<file path="src/rtl/multicycle_controller.sv">
// multicycle_controller: sequencing FSM for the multi-cycle RV32I core.
// Steps the shared datapath through fetch/decode/execute/memory/writeback,
// stalls on the memory ready handshake, flags unsupported opcodes and
// counts retired instructions.
module multicycle_controller #(
  parameter int CNT_W = 32
) (
  input  logic             clk,
  input  logic             reset,
  input  logic [6:0]       Opcode,
  input  logic [2:0]       funct3,
  input  logic             Zero,
  input  logic             Negflag,
  input  logic             Unsigned_less_than,
  input  logic             mem_ready,
  output logic             mem_req,
  output logic             AdrSrc,
  output logic             MemWrite,
  output logic             IRWrite,
  output logic             PCWrite,
  output logic             RegWrite,
  output logic [1:0]       ALUSrcA,
  output logic [1:0]       ALUSrcB,
  output logic [1:0]       ALUOp,
  output logic [1:0]       ResultSrc,
  output logic [2:0]       ImmSrc,
  output logic [2:0]       Loadtype,
  output logic [1:0]       Storetype,
  output logic             illegal,
  output logic [CNT_W-1:0] retired
);

  localparam logic [3:0] S_FETCH    = 4'd0;
  localparam logic [3:0] S_DECODE   = 4'd1;
  localparam logic [3:0] S_MEMADR   = 4'd2;
  localparam logic [3:0] S_MEMREAD  = 4'd3;
  localparam logic [3:0] S_MEMWB    = 4'd4;
  localparam logic [3:0] S_MEMWRITE = 4'd5;
  localparam logic [3:0] S_EXECR    = 4'd6;
  localparam logic [3:0] S_EXECI    = 4'd7;
  localparam logic [3:0] S_ALUWB    = 4'd8;
  localparam logic [3:0] S_BRANCH   = 4'd9;
  localparam logic [3:0] S_JAL      = 4'd10;
  localparam logic [3:0] S_JALR     = 4'd11;
  localparam logic [3:0] S_LINK     = 4'd12;
  localparam logic [3:0] S_LUI      = 4'd13;
  localparam logic [3:0] S_TRAP     = 4'd14;

  localparam logic [6:0] OP_LOAD   = 7'b0000011;
  localparam logic [6:0] OP_STORE  = 7'b0100011;
  localparam logic [6:0] OP_RTYPE  = 7'b0110011;
  localparam logic [6:0] OP_ITYPE  = 7'b0010011;
  localparam logic [6:0] OP_BRANCH = 7'b1100011;
  localparam logic [6:0] OP_JAL    = 7'b1101111;
  localparam logic [6:0] OP_JALR   = 7'b1100111;
  localparam logic [6:0] OP_LUI    = 7'b0110111;
  localparam logic [6:0] OP_AUIPC  = 7'b0010111;

  logic [3:0] state_q;
  logic [3:0] state_d;
  logic       branch_taken;
  logic       mem_req_c;
  logic       mem_write_c;
  logic       ir_write_c;
  logic       pc_write_c;
  logic       reg_write_c;

  // Branch condition from the ALU flags of the current cycle.
  always_comb begin
    branch_taken = 1'b0;
    case (funct3)
      3'b000:  branch_taken = Zero;
      3'b001:  branch_taken = ~Zero;
      3'b100:  branch_taken = Negflag;
      3'b101:  branch_taken = ~Negflag;
      3'b110:  branch_taken = Unsigned_less_than;
      3'b111:  branch_taken = ~Unsigned_less_than;
      default: branch_taken = 1'b0;
    endcase
  end

  // Next-state selection; request states hold until mem_ready.
  always_comb begin
    state_d = state_q;
    case (state_q)
      S_FETCH:    if (mem_ready) state_d = S_DECODE;
      S_DECODE: begin
        case (Opcode)
          OP_LOAD, OP_STORE: state_d = S_MEMADR;
          OP_RTYPE:          state_d = S_EXECR;
          OP_ITYPE:          state_d = S_EXECI;
          OP_BRANCH:         state_d = S_BRANCH;
          OP_JAL:            state_d = S_JAL;
          OP_JALR:           state_d = S_JALR;
          OP_LUI:            state_d = S_LUI;
          OP_AUIPC:          state_d = S_ALUWB;
          default:           state_d = S_TRAP;
        endcase
      end
      S_MEMADR:   state_d = (Opcode == OP_STORE) ? S_MEMWRITE : S_MEMREAD;
      S_MEMREAD:  if (mem_ready) state_d = S_MEMWB;
      S_MEMWB:    state_d = S_FETCH;
      S_MEMWRITE: if (mem_ready) state_d = S_FETCH;
      S_EXECR:    state_d = S_ALUWB;
      S_EXECI:    state_d = S_ALUWB;
      S_ALUWB:    state_d = S_FETCH;
      S_BRANCH:   state_d = S_FETCH;
      S_JAL:      state_d = S_ALUWB;
      S_JALR:     state_d = S_LINK;
      S_LINK:     state_d = S_FETCH;
      S_LUI:      state_d = S_FETCH;
      S_TRAP:     state_d = S_TRAP;
      default:    state_d = S_FETCH;
    endcase
  end

  // State register, retired counter and sticky illegal flag.
  always_ff @(posedge clk or posedge reset) begin
    if (reset) begin
      state_q <= S_FETCH;
      retired <= '0;
      illegal <= 1'b0;
    end else begin
      state_q <= state_d;
      if (state_q != S_FETCH && state_d == S_FETCH)
        retired <= retired + CNT_W'(1);
      if (state_q == S_TRAP)
        illegal <= 1'b1;
    end
  end

  // Per-state datapath controls; anything not set here stays 0.
  always_comb begin
    mem_req_c   = 1'b0;
    AdrSrc      = 1'b0;
    mem_write_c = 1'b0;
    ir_write_c  = 1'b0;
    pc_write_c  = 1'b0;
    reg_write_c = 1'b0;
    ALUSrcA     = 2'b00;
    ALUSrcB     = 2'b00;
    ALUOp       = 2'b00;
    ResultSrc   = 2'b00;
    case (state_q)
      S_FETCH: begin
        mem_req_c  = 1'b1;
        ALUSrcB    = 2'b10;
        ResultSrc  = 2'b10;
        ir_write_c = mem_ready;
        pc_write_c = mem_ready;
      end
      S_DECODE: begin
        ALUSrcA = 2'b01;
        ALUSrcB = 2'b01;
      end
      S_MEMADR: begin
        ALUSrcA = 2'b10;
        ALUSrcB = 2'b01;
      end
      S_MEMREAD: begin
        mem_req_c = 1'b1;
        AdrSrc    = 1'b1;
      end
      S_MEMWB: begin
        ResultSrc   = 2'b01;
        reg_write_c = 1'b1;
      end
      S_MEMWRITE: begin
        mem_req_c   = 1'b1;
        AdrSrc      = 1'b1;
        mem_write_c = 1'b1;
      end
      S_EXECR: begin
        ALUSrcA = 2'b10;
        ALUOp   = 2'b11;
      end
      S_EXECI: begin
        ALUSrcA = 2'b10;
        ALUSrcB = 2'b01;
        ALUOp   = 2'b10;
      end
      S_ALUWB: reg_write_c = 1'b1;
      S_BRANCH: begin
        ALUSrcA    = 2'b10;
        ALUOp      = 2'b01;
        pc_write_c = branch_taken;
      end
      S_JAL: begin
        ALUSrcA    = 2'b01;
        ALUSrcB    = 2'b10;
        pc_write_c = 1'b1;
      end
      S_JALR: begin
        ALUSrcA    = 2'b10;
        ALUSrcB    = 2'b01;
        ResultSrc  = 2'b10;
        pc_write_c = 1'b1;
      end
      S_LINK: begin
        ALUSrcA     = 2'b01;
        ALUSrcB     = 2'b10;
        ResultSrc   = 2'b10;
        reg_write_c = 1'b1;
      end
      S_LUI: begin
        ResultSrc   = 2'b11;
        reg_write_c = 1'b1;
      end
      default: ;
    endcase
  end

  // Strobes are suppressed while reset is high so an abandoned access
  // cannot leak a write.
  assign mem_req  = mem_req_c   & ~reset;
  assign MemWrite = mem_write_c & ~reset;
  assign IRWrite  = ir_write_c  & ~reset;
  assign PCWrite  = pc_write_c  & ~reset;
  assign RegWrite = reg_write_c & ~reset;

  // Immediate format selected from the opcode.
  always_comb begin
    ImmSrc = 3'b000;
    case (Opcode)
      OP_STORE:         ImmSrc = 3'b001;
      OP_BRANCH:        ImmSrc = 3'b010;
      OP_JAL:           ImmSrc = 3'b011;
      OP_LUI, OP_AUIPC: ImmSrc = 3'b100;
      default:          ImmSrc = 3'b000;
    endcase
  end

  // Load/store width encodings for the memory data path.
  always_comb begin
    Loadtype  = 3'b000;
    Storetype = 2'b10;
    if (Opcode == OP_LOAD) begin
      case (funct3)
        3'b000:  Loadtype = 3'b010;
        3'b001:  Loadtype = 3'b001;
        3'b010:  Loadtype = 3'b000;
        3'b100:  Loadtype = 3'b100;
        3'b101:  Loadtype = 3'b011;
        default: Loadtype = 3'b000;
      endcase
    end
    if (Opcode == OP_STORE) begin
      case (funct3)
        3'b000:  Storetype = 2'b00;
        3'b001:  Storetype = 2'b01;
        default: Storetype = 2'b10;
      endcase
    end
  end

endmodule

</file>
<file path="config.mk">
export PLATFORM = ihp-sg13g2
export DESIGN_NAME = multicycle_controller
export DESIGN_NICKNAME = d
export VERILOG_FILES = /design/src/rtl/multicycle_controller.sv
export SDC_FILE = /design/constraint.sdc
export NUM_CORES = 1
export LEC_CHECK = 0
export ABC_AREA = 1
export BUFFER_PORTS_ARGS = -buffer_cell sg13g2_buf_2
export CORE_MARGIN = 20
export CORE_UTILIZATION = 25
export DETAILED_ROUTE_END_ITERATION = 10
export GPL_TIMING_DRIVEN = 0
export HOLD_SLACK_MARGIN = 0.02
export PLACE_DENSITY_LB_ADDON = 0.1
export SLEW_MARGIN = 25
export SYNTH_ARGS = -nofsm -noshare
export SYNTH_HDL_FRONTEND = slang
export SYNTH_SLANG_ARGS = --single-unit
export TNS_END_PERCENT = 50
</file>
<file path="constraint.sdc">
create_clock -name clk -period 2.6 [get_ports clk]
set_clock_uncertainty 0.15 [all_clocks]
set_input_delay 0.52 -clock clk [delete_from_list [all_inputs] [get_ports clk]]
set_output_delay 0.52 -clock clk [all_outputs]
set_load 0.1 [all_outputs]
</file>
# Word level (Yosys, flattened, before mapping)
# Cells that the tools add are included.
[classes]
n_reduce_logical = 17
eq_ne = 28
n_bitwise = 9
n_mux = 22
addsub = 1
[ops]
columns = ["op", "count"]
rows = [
  ["one-hot mux 4 bit (8 select lines)", 2],
  ["adder 32 x 1 -> 32 bit, second input constant", 1],
  ["== test 4 bit, second input constant", 7],
  ["one-hot mux 3 bit (4 select lines)", 2],
  ["== test 7 x 6 -> 1 bit, second input constant", 3],
  ["== test 7 bit, second input constant", 3],
  ["== test 4 x 3 -> 1 bit, second input constant", 4],
  ["OR reduction 3 bit", 5],
  ["== test 7 x 5 -> 1 bit, second input constant", 2],
  ["== test 3 bit, second input constant", 4],
  ["two-way mux 4 bit", 3],
  ["one-hot mux 2 bit (2 select lines)", 3],
  ["one-hot mux 2 bit (3 select lines)", 2],
  ["== test 4 x 2 -> 1 bit, second input constant", 2],
  ["logical NOT 4 bit", 2],
  ["OR reduction 2 bit", 4],
  ["OR reduction 4 bit", 2],
  ["== test 7 x 2 -> 1 bit, second input constant", 1],
  ["two-way mux 3 bit", 2],
  ["one-hot mux 1 bit (6 select lines)", 1],
  ["bitwise AND 1 bit", 5],
  ["two-way mux 1 bit", 5],
  ["OR reduction 5 bit", 1],
  ["== test 4 x 1 -> 1 bit, second input constant", 1],
  ["other kinds (7)", 10],
]
[word_totals]
register_bits = 37
inputBits = 16
word_cells = 80
output_inout_bits = 55

# Longest topological paths before layout
# Gate-level depths: netlist of the first run.
[logic_depth]
depth_word = 6
depth_mapped = 16
mapped_depth_nobuf = 16

# Worst setup path before layout of the first run
# No wires, ideal clock.
[synth_path]
path_kind = "input port to output port"
from = "in Opcode[0]"
to = "out Storetype[0]"
path_buffers = 0
stages = 6
arrival_ps = 2233
t_required_ps = 1930
path_slack_ps = -303
cell_sequence = "nand2_2 -> inv_2 -> nand3_1 -> nor3_2 -> nand2_1 -> nor2_1"
[synth_between]
elab_chain_len = 2
[synth_rtl]
columns = ["element", "line", "text"]
rows = [
  ["start, declared", "10", "input logic [6:0] Opcode,"],
  ["== test 7 x 6 -> 1 bit", "247", "if (Opcode == OP_STORE) begin"],
  ["two-way mux 2 bit", "247", ""],
  ["end, declared", "28", "output logic [1:0] Storetype,"],
]
# No other way between the ends.

# Final worst setup path of the first run
[layout_path]
from = "in Opcode[3]"
to = "reg retired[24]"
[layout_between]
elab_chain_len = 6
word_cells_on_any_way = 15
[layout_rtl]
columns = ["element", "line", "text"]
rows = [
  ["== test 7 x 2 -> 1 bit or == test 7 x 6 -> 1 bit (tied branches)", "88, 100", ""],
  ["OR reduction 2 bit", "88", "case (Opcode)"],
  ["one-hot mux 4 bit (8 select lines)", "88", ""],
  ["one-hot mux 4 bit (8 select lines) *", "85", "case (state_q)"],
  ["logical NOT 4 bit *", "125", "if (state_q != S_FETCH && state_d == S_FETCH)"],
  ["logical AND 1 bit *", "125", ""],
  ["end signal, assigned", "126", "retired <= retired + CNT_W'(1);"],
  ["end, declared", "30", "output logic [CNT_W-1:0] retired"],
]
# Mark *: on every way between the ends. The rest lies on a longest branch, timed or not.
# A chain may end at the register's enable or synchronous reset.

==> report_table.html, run 1 <==
<table>
<tr><th>Metric</th><th>Value</th></tr>
<tr><th colspan="2">Outcome</th></tr>
<tr><td>Outcome</td><td>completed</td></tr>
<tr><th colspan="2">Timing</th></tr>
<tr><td>Final hold violation count</td><td>0</td></tr>
<tr><td>Slew at the pin closest to its max-slew limit</td><td>approximately 240 ps</td></tr>
<tr><td>Pins over their fanout limit</td><td>0</td></tr>
<tr><td>Count of final max-slew check failures</td><td>0</td></tr>
<tr><td>Total of endpoints with negative setup slack in the final report</td><td>0</td></tr>
<tr><td>Final critical-path share of the clock period</td><td>0.8324</td></tr>
<tr><td>Max frequency</td><td>approximately 460 MHz</td></tr>
<tr><td>Minimum clock period</td><td>roughly 2200 ps</td></tr>
<tr><td>Unrepaired setup endpoints after global routing</td><td>false</td></tr>
<tr><td>Relative slew slack</td><td>0.9055</td></tr>
<tr><td>Setup TNS Final</td><td>0 ps</td></tr>
<tr><th colspan="2">Critical path</th></tr>
<tr><td>Destination of the worst register-to-register timing path</td><td>retired[24]</td></tr>
<tr><td>Reg2Reg Setup Slack</td><td>about 640 ps</td></tr>
<tr><td>Biggest cell delay along the critical path</td><td>230 ps</td></tr>
<tr><td>Critical Path End Type</td><td>flop</td></tr>
<tr><td>Required @ worst endpoint</td><td>between 2000 and 3000 ps</td></tr>
<tr><td>Cell count of the worst reg-to-reg path</td><td>14</td></tr>
<tr><td>Startpoint of the lowest-slack register-to-register path</td><td>state_q[0]</td></tr>
<tr><td>Maximum fanout along the worst path</td><td>8</td></tr>
<tr><td>Critical path, cell by cell</td><td>buf_2 &gt; nor2_2 &gt; nand3_1 &gt; nand2_1 &gt; nand4_1 &gt; nor3_1 &gt; nor2b_2 &gt; nand2_2 &gt; buf_8 &gt; buf_1 &gt; nor2_2 &gt; a21oi_1 &gt; nor2_1</td></tr>
<tr><td>Most used cell along the critical path</td><td>nor2_2</td></tr>
<tr><td>CP Data Arrival Time</td><td>roughly 2100 ps</td></tr>
<tr><td>Cell with the largest stage delay on the worst path</td><td>nand3_1</td></tr>
<tr><td>Setup crit start kind</td><td>input port</td></tr>
<tr><td>Worst setup path class</td><td>input port to flop</td></tr>
<tr><th colspan="2">Die</th></tr>
<tr><td>I/O pins</td><td>between 70 and 80</td></tr>
<tr><td>Core Footprint</td><td>between 15000 and 20000 um^2</td></tr>
<tr><td>Die Ht</td><td>167.7 um</td></tr>
<tr><td>TAP cells</td><td>0</td></tr>
<tr><td>Area enclosed by the die boundary</td><td>roughly 28000 um^2</td></tr>
<tr><td>Width of the chip</td><td>roughly 170 um</td></tr>
<tr><td>Std cell rows</td><td>33</td></tr>
<tr><td>Effective utilization at floorplan</td><td>0.2571</td></tr>
<tr><th colspan="2">Power</th></tr>
<tr><td>Total power density per cell area</td><td>between 400 and 500 nW/um^2</td></tr>
<tr><td>Worst voltage drop across the vdd grid</td><td>slightly below 5 mV</td></tr>
<tr><td>Cell leakage power</td><td>just under 0.7 uW</td></tr>
<tr><th colspan="2">Synth</th></tr>
<tr><td>Synth warnings</td><td>1</td></tr>
<tr><td>Synthesized instance count</td><td>295</td></tr>
<tr><td>Post-Syn Area</td><td>just over 4000 um^2</td></tr>
<tr><td>Seq cells post-synth</td><td>37</td></tr>
<tr><td>Post-synth top flop</td><td>dfrbpq_1</td></tr>
<tr><td>Largest cells by area after synthesis</td><td>dfrbpq_1, nand2_1, nor2_1, xnor2_1, inv_1</td></tr>
<tr><td>Share of the synthesized area in the top cell type</td><td>0.4444</td></tr>
<tr><td>Fraction of the yosys area taken by sequential cells</td><td>0.4444</td></tr>
<tr><td>Largest area contributor in the synthesized netlist</td><td>dfrbpq_1</td></tr>
<tr><td>Syn Area/Cell</td><td>about 14 um^2</td></tr>
<tr><td>Syn nets</td><td>311</td></tr>
<tr><td>Yosys cell types</td><td>28</td></tr>
<tr><th colspan="2">Drt</th></tr>
<tr><td>Remaining routing DRC violations</td><td>0</td></tr>
<tr><td>1st-iter DRT viols</td><td>42</td></tr>
<tr><td>Remaining antenna violation count after routing</td><td>0</td></tr>
<tr><td>WL per Instance</td><td>approximately 24 um</td></tr>
<tr><td>First-pass iteration count of the detailed router</td><td>4</td></tr>
<tr><td>Total routed wirelength</td><td>9215 um</td></tr>
<tr><td>Via-to-Cell Ratio</td><td>roughly 5.2</td></tr>
<tr><td>Count of vias placed by the detailed router</td><td>around 2000</td></tr>
<tr><th colspan="2">Layout</th></tr>
<tr><td>Diode count</td><td>0</td></tr>
<tr><td>Finished Cell Area</td><td>4915 um^2</td></tr>
<tr><td>Most frequent cells in the layout</td><td>buf_2, nand2_1, inv_1, dfrbpq_1, nor2_1</td></tr>
<tr><td>Signed area change from the synthesized netlist to the final layout</td><td>20.51%</td></tr>
<tr><td>Net count, final</td><td>about 400</td></tr>
<tr><td>Most common cell after layout, fill and taps aside</td><td>buf_2</td></tr>
<tr><td>Fraction of final layout cells with drive strength greater than 1</td><td>0.2682</td></tr>
<tr><td>Filler Cell Count</td><td>1118</td></tr>
<tr><th colspan="2">Clock tree</th></tr>
<tr><td>Clock Latency Late Sink</td><td>230 ps</td></tr>
<tr><td>H-tree depth reported by CTS</td><td>3</td></tr>
<tr><td>Clock root cell</td><td>buf_4</td></tr>
<tr><td>Number of clock sinks seen by CTS</td><td>37</td></tr>
<tr><td>Hold-fix buffers, CTS</td><td>0</td></tr>
<tr><td>Clock slew seen by the registers of the worst setup and hold paths</td><td>approximately 40 ps</td></tr>
<tr><td>Maximum number of buffers from clock root to sink</td><td>2</td></tr>
<tr><td>TritonCTS clock tree</td><td>done</td></tr>
<tr><td>Total clock buffers created by CTS</td><td>9</td></tr>
<tr><td>Number of resized instances in the post-cts repair step</td><td>0</td></tr>
<tr><td>Post-CTS setup buffer count</td><td>0</td></tr>
<tr><th colspan="2">Global routing</th></tr>
<tr><td>Global-route usage over all layers</td><td>0.04651</td></tr>
<tr><td>Antenna violations before repair</td><td>0</td></tr>
<tr><td>Wire length of the first global-routing pass</td><td>about 15000 um</td></tr>
<tr><td>Pin count of the biggest net entering global routing</td><td>9</td></tr>
<tr><td>Global-route congestion overflow total</td><td>0</td></tr>
<tr><td>Via count of the first global-routing pass</td><td>between 2000 and 2500</td></tr>
<tr><th colspan="2">Min path</th></tr>
<tr><td>Worst Hold Endpoint</td><td>illegal</td></tr>
<tr><td>Launch point of the worst hold path</td><td>illegal</td></tr>
<tr><td>Min-Delay Path Class</td><td>flop to flop</td></tr>
<tr><td>Number of cells traversed by the worst hold path</td><td>1</td></tr>
<tr><th colspan="2">Placement</th></tr>
<tr><td>Total placed instance area</td><td>~4800 um^2</td></tr>
<tr><td>Count of input and output buffers</td><td>70</td></tr>
<tr><td>Post-DP HPWL</td><td>around 7600 um</td></tr>
<tr><td>Last weighted congestion value of the routability-driven placer</td><td>slightly above 0.5</td></tr>
<tr><th colspan="2">Flow run</th></tr>
<tr><td>Max-cap violations</td><td>0</td></tr>
</table>
## layer usage
metal   wire (um)  share of wire  vias to the layer above  global-route usage
Metal5          0              0                        -                   0
Metal4         56         0.0061                        0                   0
Metal3       3969           0.43                       14             0.07010
Metal2       5188           0.56                      852              0.1222
Metal1          -              -                     1135                   -
## sequential cells by signal, summed over array words and instances, names as in the netlist
register  cells
state_q       4
retired      32
illegal       1
## final cells by class
type	count	area, um^2	area share
plain buffers	1	23.59	0.004799
clock buffers	9	130.6	0.02658
clock inverters	3	16.33	0.003322
inverters	44	246.8	0.05020
multi-input cells	213	1999	0.4068
flip-flops and latches	37	1813	0.3688
repair buffers	77	685.8	0.1395
## logic make-up after synthesis
logic type | after synthesis | share of synthesized area
and+or+nand+nor | 169 | 0.3563
buffers and inverters | 45 | 0.06628
DFF | 37 | 0.4444
xor gates and xnor gates | 24 | 0.08541
AOI/OAI and AO/OA | 19 | 0.04313
muxes | 1 | 0.004448
## Yosys cell counts, types with 3 or more instances
master	instances
a21oi_1	13
dfrbpq_1	37
inv_1	42
nand2_1	57
nand2_2	5
nand2b_1	7
nand3_1	19
nand4_1	6
nor2_1	37
nor2_2	7
nor2b_1	6
nor2b_2	3
nor3_1	11
nor3_2	4
o21ai_1	4
xnor2_1	17
xor2_1	7
## worst max-delay path by stage
stage | slack (ps) | end | start
floorplan | 20 | Storetype[0] | Opcode[0]
global placement | 330 | retired[16] | Opcode[3]
detailed placement | 150 | retired[8] | Opcode[3]
CTS | 390 | retired[8] | Opcode[3]
global route | 250 | retired[20] | Opcode[3]
finish | 440 | retired[24] | Opcode[3]
## worst max-delay path, delay by kind of cell
family / cells / cell delay (ps)
AOI/OAI and AO/OA: 1 / 80
buffers and inverters: 3 / 370
and+or+nand+nor: 9 / 1140
## through the flow
| step | power [uW] | setup WS [ps] | hold WS (ps) | util | instances |
|---|---|---|---|---|---|
| global route | 2291 | 253.7 | 150.9 | 0.3098 | 384 |
| floorplan | 1694 | 23.19 | 190.7 | - | 295 |
| finish | 2167 | 435.6 | 138.9 | 0.3098 | 384 |
| detailed placement | 1930 | 150.9 | 132.1 | 0.3005 | 372 |
| CTS | 2207 | 394.2 | 144.3 | 0.3098 | 384 |
| global placement | 1922 | 325.4 | 130.8 | 0.2973 | 365 |
## power by group
part / switching (uW) / internal (uW) / total (uW)
Sequential: 46.3 / 862 / 908
Combinational: 767 / 222 / 989
Clock: 139 / 130 / 270
Total: 952 / 1210 / 2170
No activity file was read; power rests on OpenSTA's default activity.
==> run 2, diff against run 1 <==
==> constraint.sdc (replaced) <==
create_clock -name clk -period 2.2 [get_ports clk]
set_clock_uncertainty 0.15 [all_clocks]
set_input_delay 0.44 -clock clk [delete_from_list [all_inputs] [get_ports clk]]
set_output_delay 0.44 -clock clk [all_outputs]
set_load 0.1 [all_outputs]
==> run 2 against run 1 <==
Compared with the run above: non-clock buffer count up 4; die area is the same; count of clock-buffer cells in the layout did not move; highest routed layer unchanged.
==> report_table.html, run 2 (synthesis results as in run 1) <==
<table>
<tr><th>Metric</th><th>Value</th></tr>
<tr><th colspan="2">Layout</th></tr>
<tr><td>Fraction of final layout cells with drive strength greater than 1</td><td>0.2706 (+0.002389)</td></tr>
<tr><td>Signed area change from the synthesized netlist to the final layout</td><td>21.49%</td></tr>
<tr><td>Area of the multi-input gates</td><td>2003 um^2 (+0.18%)</td></tr>
<tr><td>Flip-flop count of the largest register after layout</td><td>32 (unchanged)</td></tr>
<tr><td>Largest register by flop count</td><td>retired</td></tr>
<tr><td>Net count, final</td><td>403 (+1.0%)</td></tr>
<tr><td>Most frequent cells in the layout</td><td>buf_2, nand2_1, inv_1, dfrbpq_1, nor2_1</td></tr>
<tr><td>Most common cell after layout, fill and taps aside</td><td>buf_2</td></tr>
<tr><td>Filler Cell Count</td><td>1116 (-0.18%)</td></tr>
<tr><td>Sequential cell area</td><td>1813 um^2 (unchanged)</td></tr>
<tr><td>Largest registers ranked by flip-flop count</td><td>retired (32), state_q (4), illegal (1)</td></tr>
<tr><td>Diode count</td><td>0 (unchanged)</td></tr>
<tr><td>Utilization of the core after routing</td><td>0.3123 (+0.002516)</td></tr>
<tr><td>Number of cells in the finished layout apart from fillers</td><td>388 (+1.0%)</td></tr>
<tr><td>Finished Cell Area</td><td>4955 um^2 (+0.81%)</td></tr>
<tr><th colspan="2">Drt</th></tr>
<tr><td>Total routed wire length on the Metal2 layer</td><td>5101 um (-1.7%)</td></tr>
<tr><td>First-pass iteration count of the detailed router</td><td>4 (unchanged)</td></tr>
<tr><td>Via-to-Cell Ratio</td><td>5.188 (-0.44%)</td></tr>
<tr><td>Remaining routing DRC violations</td><td>0 (unchanged)</td></tr>
<tr><td>Remaining antenna violation count after routing</td><td>0 (unchanged)</td></tr>
<tr><td>Count of vias placed by the detailed router</td><td>2013 (+0.60%)</td></tr>
<tr><td>Metal4 wire len</td><td>43 um (-23%)</td></tr>
<tr><td>Detailed-routed wire length on Metal3</td><td>3969 um (unchanged)</td></tr>
<tr><td>Total routed wirelength</td><td>9114 um (-1.1%)</td></tr>
<tr><td>WL per Instance</td><td>23.49 um (-2.1%)</td></tr>
<tr><td>1st-iter DRT viols</td><td>57 (+36%)</td></tr>
<tr><th colspan="2">Clock tree</th></tr>
<tr><td>Clock Latency Late Sink</td><td>220 ps (about the same)</td></tr>
<tr><td>Clock root cell</td><td>buf_4</td></tr>
<tr><td>Maximum number of buffers from clock root to sink</td><td>2 (unchanged)</td></tr>
<tr><td>Hold-fix buffers, CTS</td><td>0 (unchanged)</td></tr>
<tr><td>Number of clock sinks seen by CTS</td><td>37 (unchanged)</td></tr>
<tr><td>Total clock buffers created by CTS</td><td>9 (unchanged)</td></tr>
<tr><td>Number of resized instances in the post-cts repair step</td><td>0 (unchanged)</td></tr>
<tr><td>H-tree depth reported by CTS</td><td>3 (unchanged)</td></tr>
<tr><td>TritonCTS clock tree</td><td>done</td></tr>
<tr><td>Clock slew seen by the registers of the worst setup and hold paths</td><td>40 ps (about the same)</td></tr>
<tr><th colspan="2">Flow run</th></tr>
<tr><td>Max-cap violations</td><td>0 (unchanged)</td></tr>
<tr><th colspan="2">Critical path</th></tr>
<tr><td>Required @ worst endpoint</td><td>2150 ps (-410 ps)</td></tr>
<tr><td>Maximum fanout along the worst path</td><td>8 (unchanged)</td></tr>
<tr><td>Reg2Reg Setup Slack</td><td>330 ps (-310 ps)</td></tr>
<tr><td>Worst setup path class</td><td>input port to flop</td></tr>
<tr><td>Critical Path End Type</td><td>flop</td></tr>
<tr><td>Setup crit start kind</td><td>input port</td></tr>
<tr><td>CP Data Arrival Time</td><td>1890 ps (-230 ps)</td></tr>
<tr><th colspan="2">Placement</th></tr>
<tr><td>Cell total after placement</td><td>372 (unchanged)</td></tr>
<tr><td>Post-DP HPWL</td><td>7514 um (-0.92%)</td></tr>
<tr><td>Count of input and output buffers</td><td>70 (unchanged)</td></tr>
<tr><td>Total placed instance area</td><td>4772 um^2 (about the same)</td></tr>
<tr><td>Last weighted congestion value of the routability-driven placer</td><td>0.4974 (-2.2%)</td></tr>
<tr><th colspan="2">Global routing</th></tr>
<tr><td>Global-route usage over all layers</td><td>0.04595 (-0.0005612)</td></tr>
<tr><td>Wire length of the first global-routing pass</td><td>14410 um (-0.65%)</td></tr>
<tr><td>Pin count of the biggest net entering global routing</td><td>9 (unchanged)</td></tr>
<tr><td>Via count of the first global-routing pass</td><td>2173 (+1.6%)</td></tr>
<tr><td>Global-route congestion overflow total</td><td>0 (unchanged)</td></tr>
<tr><td>Antenna violations before repair</td><td>0 (unchanged)</td></tr>
<tr><th colspan="2">Timing</th></tr>
<tr><td>Final critical-path share of the clock period</td><td>0.8809</td></tr>
<tr><td>Pins over their fanout limit</td><td>0 (unchanged)</td></tr>
<tr><td>Relative slew slack</td><td>0.8982 (-0.007233)</td></tr>
<tr><td>Slew at the pin closest to its max-slew limit</td><td>255.2 ps (+18.14 ps)</td></tr>
<tr><td>Final hold violation count</td><td>0 (unchanged)</td></tr>
<tr><td>Unrepaired setup endpoints after global routing</td><td>false</td></tr>
<tr><td>Max frequency</td><td>~520 MHz</td></tr>
<tr><td>Total of endpoints with negative setup slack in the final report</td><td>0 (unchanged)</td></tr>
<tr><td>Minimum clock period</td><td>about 1900 ps</td></tr>
<tr><td>Count of final max-slew check failures</td><td>0 (unchanged)</td></tr>
<tr><th colspan="2">Die</th></tr>
<tr><td>I/O pins</td><td>71 (unchanged)</td></tr>
<tr><td>Width of the chip</td><td>167.7 um (unchanged)</td></tr>
<tr><td>Area enclosed by the die boundary</td><td>28130 um^2 (unchanged)</td></tr>
<tr><td>Std cell rows</td><td>33 (unchanged)</td></tr>
<tr><td>TAP cells</td><td>0 (unchanged)</td></tr>
<tr><td>Core Footprint</td><td>15870 um^2 (unchanged)</td></tr>
<tr><td>Die Ht</td><td>167.7 um (unchanged)</td></tr>
<tr><td>Effective utilization at floorplan</td><td>0.2571 (unchanged)</td></tr>
<tr><th colspan="2">Power</th></tr>
<tr><td>Worst voltage drop across the vdd grid</td><td>9.440 mV (+94%)</td></tr>
<tr><td>Total power density per cell area</td><td>521.9 nW/um^2 (+18%)</td></tr>
<tr><td>Cell leakage power</td><td>0.6927 uW (-0.36%)</td></tr>
<tr><th colspan="2">Min path</th></tr>
<tr><td>Min-Delay Path Class</td><td>flop to flop</td></tr>
<tr><th colspan="2">Outcome</th></tr>
<tr><td>Outcome</td><td>completed</td></tr>
</table>
## run 2: cell count changes in the layout (fill, tap and decap cells not counted), sizes merged
cell and change:
buf +4
## run 2: path summary, 6_finish.rpt
path                                  start           to  depth (start not counted)
worst max-delay path              Opcode[0]  retired[24]                         16
min in group asynchronous             reset  retired[29]                          3
worst min register to register  retired[19]  retired[19]                          1
worst max register to register   state_q[3]  retired[24]                         14
worst min-delay path            retired[19]  retired[19]                          1
max in group asynchronous             reset   retired[0]                          4
## run 2: layout make-up
class | count | share of cell area
multi-input combinational | 213 | 0.4042
sequential | 37 | 0.3658
timing repair buffer | 81 | 0.1457
inverter | 44 | 0.04980
clock buffer | 9 | 0.02636
buffer | 1 | 0.004760
clock inverter | 3 | 0.003295
## run 2: metrics by stage
| stage | setup slack, ps | power (uW) | setup TNS [ps] | hold WS, ps |
|---|---|---|---|---|
| final | 262.0 | 2586 | 0 | 141.3 |
| after global placement | -29.14 | 2275 | -67.71 | 132.3 |
| after floorplan | -193.2 | 2002 | -225.7 | 190.7 |
| after CTS | 84.70 | 2613 | 0 | 148.4 |
| after global routing | 47.03 | 2728 | 0 | 151.9 |
| after detailed placement | -271.6 | 2293 | -2609 | 130.8 |
## run 2: what timing repair did
| action | in CTS | in global routing |
|---|---|---|
| setup buffers | 1 | 3 |
| endpoints found under the setup margin | 5 | 6 |
| hold endpoints to repair | 0 | 0 |
| pin swaps | 1 | 0 |
## run 2: per-layer routing
metal / vias to the layer above / share of wire / GRT usage
Metal1: 1146 / - / -
Metal5: - / 0 / 0
Metal2: 859 / 0.56 / 0.1169
Metal4: 0 / 0.0047 / 0
Metal3: 8 / 0.44 / 0.07219
## run 2: critical path, cell delays in order
cell,delay (ps)
buf_2,60
nand2_2,60
inv_2,40
nand3_1,80
buf_4,100
nor3_2,120
inv_1,80
a21oi_1,100
nand2_2,80
nor2b_2,90
nand2_2,100
buf_8,100
buf_1,170
nor2_2,120
a21oi_1,80
nor2_1,60
## run 2: where the power goes
group | switching (uW) | internal [uW]
Clock | 158 | 154
Combinational | 924 | 278
Sequential | 52.9 | 1020
==> run 3, diff against run 2 <==
--- a/config.mk
+++ b/config.mk
@@ -7,6 +7,8 @@
 export LEC_CHECK = 0
 export ABC_AREA = 1
 export BUFFER_PORTS_ARGS = -buffer_cell sg13g2_buf_2
+export CELL_PAD_IN_SITES_DETAIL_PLACEMENT = 1
+export CELL_PAD_IN_SITES_GLOBAL_PLACEMENT = 1
 export CORE_MARGIN = 20
 export CORE_UTILIZATION = 25
 export DETAILED_ROUTE_END_ITERATION = 10
==> run 3 against run 2 <==
Compared with the run above: final cell count down 0.77%; combinational power about the same; maximum frequency down 2.1%; first-iteration DRC count is 28% higher; worst setup slack lost 42 ps; via count is 1.9% higher; sequential share of layout area grew 0.15 points; non-clock buffer count decreased by 3.
==> report_table.html, run 3 (synthesis results as in run 1) <==
<table>
<tr><th>Metric</th><th>Value</th></tr>
<tr><th colspan="2">Placement</th></tr>
<tr><td>Cell total after placement</td><td>372 (unchanged)</td></tr>
<tr><td>Count of input and output buffers</td><td>70 (unchanged)</td></tr>
<tr><td>Last weighted congestion value of the routability-driven placer</td><td>0.4937 (-0.74%)</td></tr>
<tr><td>Post-DP HPWL</td><td>8065 um (+7.3%)</td></tr>
<tr><th colspan="2">Layout</th></tr>
<tr><td>Most common cell after layout, fill and taps aside</td><td>buf_2</td></tr>
<tr><td>Largest register by flop count</td><td>retired</td></tr>
<tr><td>Fraction of final layout cells with drive strength greater than 1</td><td>0.2753 (+0.004706)</td></tr>
<tr><td>Number of cells in the finished layout apart from fillers</td><td>385 (-0.77%)</td></tr>
<tr><td>Diode count</td><td>0 (unchanged)</td></tr>
<tr><td>Flip-flop count of the largest register after layout</td><td>32 (unchanged)</td></tr>
<tr><td>Most frequent cells in the layout</td><td>buf_2, nand2_1, inv_1, dfrbpq_1, nor2_1</td></tr>
<tr><td>Filler Cell Count</td><td>1216 (+9.0%)</td></tr>
<tr><td>Signed area change from the synthesized netlist to the final layout</td><td>21.00%</td></tr>
<tr><td>Largest registers ranked by flip-flop count</td><td>retired (32), state_q (4), illegal (1)</td></tr>
<tr><td>Net count, final</td><td>400 (-0.74%)</td></tr>
<tr><th colspan="2">Die</th></tr>
<tr><td>Width of the chip</td><td>167.7 um (unchanged)</td></tr>
<tr><td>Area enclosed by the die boundary</td><td>28130 um^2 (unchanged)</td></tr>
<tr><td>I/O pins</td><td>71 (unchanged)</td></tr>
<tr><td>Core Footprint</td><td>15870 um^2 (unchanged)</td></tr>
<tr><td>TAP cells</td><td>0 (unchanged)</td></tr>
<tr><td>Effective utilization at floorplan</td><td>0.2571 (unchanged)</td></tr>
<tr><td>Std cell rows</td><td>33 (unchanged)</td></tr>
<tr><td>Die Ht</td><td>167.7 um (unchanged)</td></tr>
<tr><th colspan="2">Clock tree</th></tr>
<tr><td>Maximum number of buffers from clock root to sink</td><td>2 (unchanged)</td></tr>
<tr><td>Clock root cell</td><td>buf_4</td></tr>
<tr><td>Clock slew seen by the registers of the worst setup and hold paths</td><td>40 ps (about the same)</td></tr>
<tr><td>Hold-fix buffers, CTS</td><td>0 (unchanged)</td></tr>
<tr><td>TritonCTS clock tree</td><td>done</td></tr>
<tr><td>H-tree depth reported by CTS</td><td>3 (unchanged)</td></tr>
<tr><td>Number of clock sinks seen by CTS</td><td>37 (unchanged)</td></tr>
<tr><td>Clock Latency Late Sink</td><td>230 ps (about the same)</td></tr>
<tr><td>Total clock buffers created by CTS</td><td>9 (unchanged)</td></tr>
<tr><th colspan="2">Timing</th></tr>
<tr><td>Count of final max-slew check failures</td><td>0 (unchanged)</td></tr>
<tr><td>Final hold violation count</td><td>0 (unchanged)</td></tr>
<tr><td>Total of endpoints with negative setup slack in the final report</td><td>0 (unchanged)</td></tr>
<tr><td>Slew at the pin closest to its max-slew limit</td><td>234.3 ps (-20.89 ps)</td></tr>
<tr><td>Minimum clock period</td><td>1980 ps (+42.25 ps)</td></tr>
<tr><td>Unrepaired setup endpoints after global routing</td><td>false</td></tr>
<tr><td>Final critical-path share of the clock period</td><td>0.9001 (+0.01920)</td></tr>
<tr><td>Max frequency</td><td>505.0 MHz (-2.1%)</td></tr>
<tr><td>Pins over their fanout limit</td><td>0 (unchanged)</td></tr>
<tr><td>Relative slew slack</td><td>0.9066 (+0.008330)</td></tr>
<tr><th colspan="2">Drt</th></tr>
<tr><td>First-pass iteration count of the detailed router</td><td>4 (unchanged)</td></tr>
<tr><td>Detailed-routed wire length on Metal3</td><td>4352 um (+9.6%)</td></tr>
<tr><td>Metal4 wire len</td><td>73 um (+70%)</td></tr>
<tr><td>Total routed wirelength</td><td>9596 um (+5.3%)</td></tr>
<tr><td>WL per Instance</td><td>24.92 um (+6.1%)</td></tr>
<tr><td>Via-to-Cell Ratio</td><td>5.327 (+2.7%)</td></tr>
<tr><td>Total routed wire length on the Metal2 layer</td><td>5170 um (+1.4%)</td></tr>
<tr><td>Remaining antenna violation count after routing</td><td>0 (unchanged)</td></tr>
<tr><td>1st-iter DRT viols</td><td>73 (+28%)</td></tr>
<tr><td>Count of vias placed by the detailed router</td><td>2051 (+1.9%)</td></tr>
<tr><td>Remaining routing DRC violations</td><td>0 (unchanged)</td></tr>
<tr><th colspan="2">Critical path</th></tr>
<tr><td>Maximum fanout along the worst path</td><td>8 (unchanged)</td></tr>
<tr><td>CP Data Arrival Time</td><td>1940 ps (+50 ps)</td></tr>
<tr><td>Required @ worst endpoint</td><td>2160 ps (about the same)</td></tr>
<tr><td>Cell with the largest stage delay on the worst path</td><td>nand2_2</td></tr>
<tr><td>Critical path, cell by cell</td><td>buf_2 &gt; nor2_2 &gt; nand3_1 &gt; buf_4 &gt; nand2_1 &gt; nand4_1 &gt; nor3_1 &gt; nor2b_2 &gt; nand2_2 &gt; buf_8 &gt; buf_2 &gt; nor2_2 &gt; nand2_2 &gt; xnor2_1</td></tr>
<tr><td>Setup crit start kind</td><td>input port</td></tr>
<tr><td>Biggest cell delay along the critical path</td><td>170 ps (about the same)</td></tr>
<tr><td>Critical Path End Type</td><td>flop</td></tr>
<tr><td>Worst setup path class</td><td>input port to flop</td></tr>
<tr><th colspan="2">Global routing</th></tr>
<tr><td>GR Layer Usage Metal3</td><td>0.08314 (+0.01095)</td></tr>
<tr><td>GR Metal2 Demand/Resource</td><td>0.1148 (-0.002102)</td></tr>
<tr><td>Global-route usage over all layers</td><td>0.04861 (+0.002666)</td></tr>
<tr><td>Global-route congestion overflow total</td><td>0 (unchanged)</td></tr>
<tr><td>Antenna violations before repair</td><td>0 (unchanged)</td></tr>
<tr><td>Via count of the first global-routing pass</td><td>2367 (+8.9%)</td></tr>
<tr><td>Global-route track usage on Metal4</td><td>0 (unchanged)</td></tr>
<tr><td>Wire length of the first global-routing pass</td><td>15360 um (+6.6%)</td></tr>
<tr><td>Pin count of the biggest net entering global routing</td><td>9 (unchanged)</td></tr>
<tr><td>Global routing's busiest layer</td><td>Metal2</td></tr>
<tr><th colspan="2">Outcome</th></tr>
<tr><td>Outcome</td><td>completed</td></tr>
<tr><th colspan="2">Power</th></tr>
<tr><td>Tot Pwr</td><td>2567 uW (-0.74%)</td></tr>
<tr><td>Cell leakage power</td><td>0.6624 uW (-4.4%)</td></tr>
<tr><td>Worst voltage drop across the vdd grid</td><td>6.640 mV (-30%)</td></tr>
<tr><td>Total power density per cell area</td><td>520.2 nW/um^2 (-0.34%)</td></tr>
<tr><th colspan="2">Min path</th></tr>
<tr><td>Min-Delay Path Class</td><td>flop to flop</td></tr>
<tr><th colspan="2">Flow run</th></tr>
<tr><td>Max-cap violations</td><td>0 (unchanged)</td></tr>
</table>
-- run 3: per-stage QoR --
stage | cell area [um^2] | TNS [ps] | hold WS (ps) | worst slack [ps] | utilization
floorplan | 4086 | -225.7 | 190.7 | -193.2 | -
global placement | 4721 | -43.21 | 122.2 | -12.64 | 0.2975
detailed placement | 4772 | -2482 | 125.4 | -256.9 | 0.3007
CTS | 4933 | 0 | 137.8 | 124.3 | 0.3109
global route | 4935 | 0 | 148.5 | 24.51 | 0.3110
finish | 4935 | 0 | 131.4 | 219.8 | 0.3110
-- run 3: what timing repair did --
item                       4_1_cts  5_1_grt
setup endpoints to repair        3        7
setup buffers                    1        0
resized for setup                0        1
pin swaps                        1        0
-- run 3: cell type report --
type	count	area, um^2	area share
timing repair buffer	78	702.2	0.1423
buffer	1	23.59	0.004779
inverter	44	246.8	0.05000
sequential	37	1813	0.3673
multi-input combinational	213	2003	0.4059
clock buffer	9	130.6	0.02647
clock inverter	3	16.33	0.003309
-- run 3: worst paths after layout --
kind | cells past startpoint | start | slack [ps] | to
setup / recovery | 14 | Opcode[3] | 220 | retired[8]
hold / removal | 1 | illegal | 130 | illegal
setup reg to reg | 14 | state_q[2] | 250 | retired[8]
hold reg to reg | 1 | illegal | 130 | illegal
max in group asynchronous | 4 | reset | 1100 | retired[0]
min in group asynchronous | 3 | reset | 490 | retired[16]
-- run 3: routing by layer --
layer / vias to the layer above / part of all wire
Metal1: 1137 / -
Metal3: 9 / 0.45
Metal4: 0 / 0.0076
Metal2: 905 / 0.54
Metal5: - / 0
-- run 3: power by group --
group	switching (uW)	internal, uW
clock network	156	154
logic	918	267
registers	53.0	1020
total	1130	1440
-- run 3: worst max-delay path, delay by kind of cell --
family / cells / cell delay, ps
buffers and inverters: 4 / 460
xor gates and xnor gates: 1 / 90
and+or+nand+nor: 9 / 960
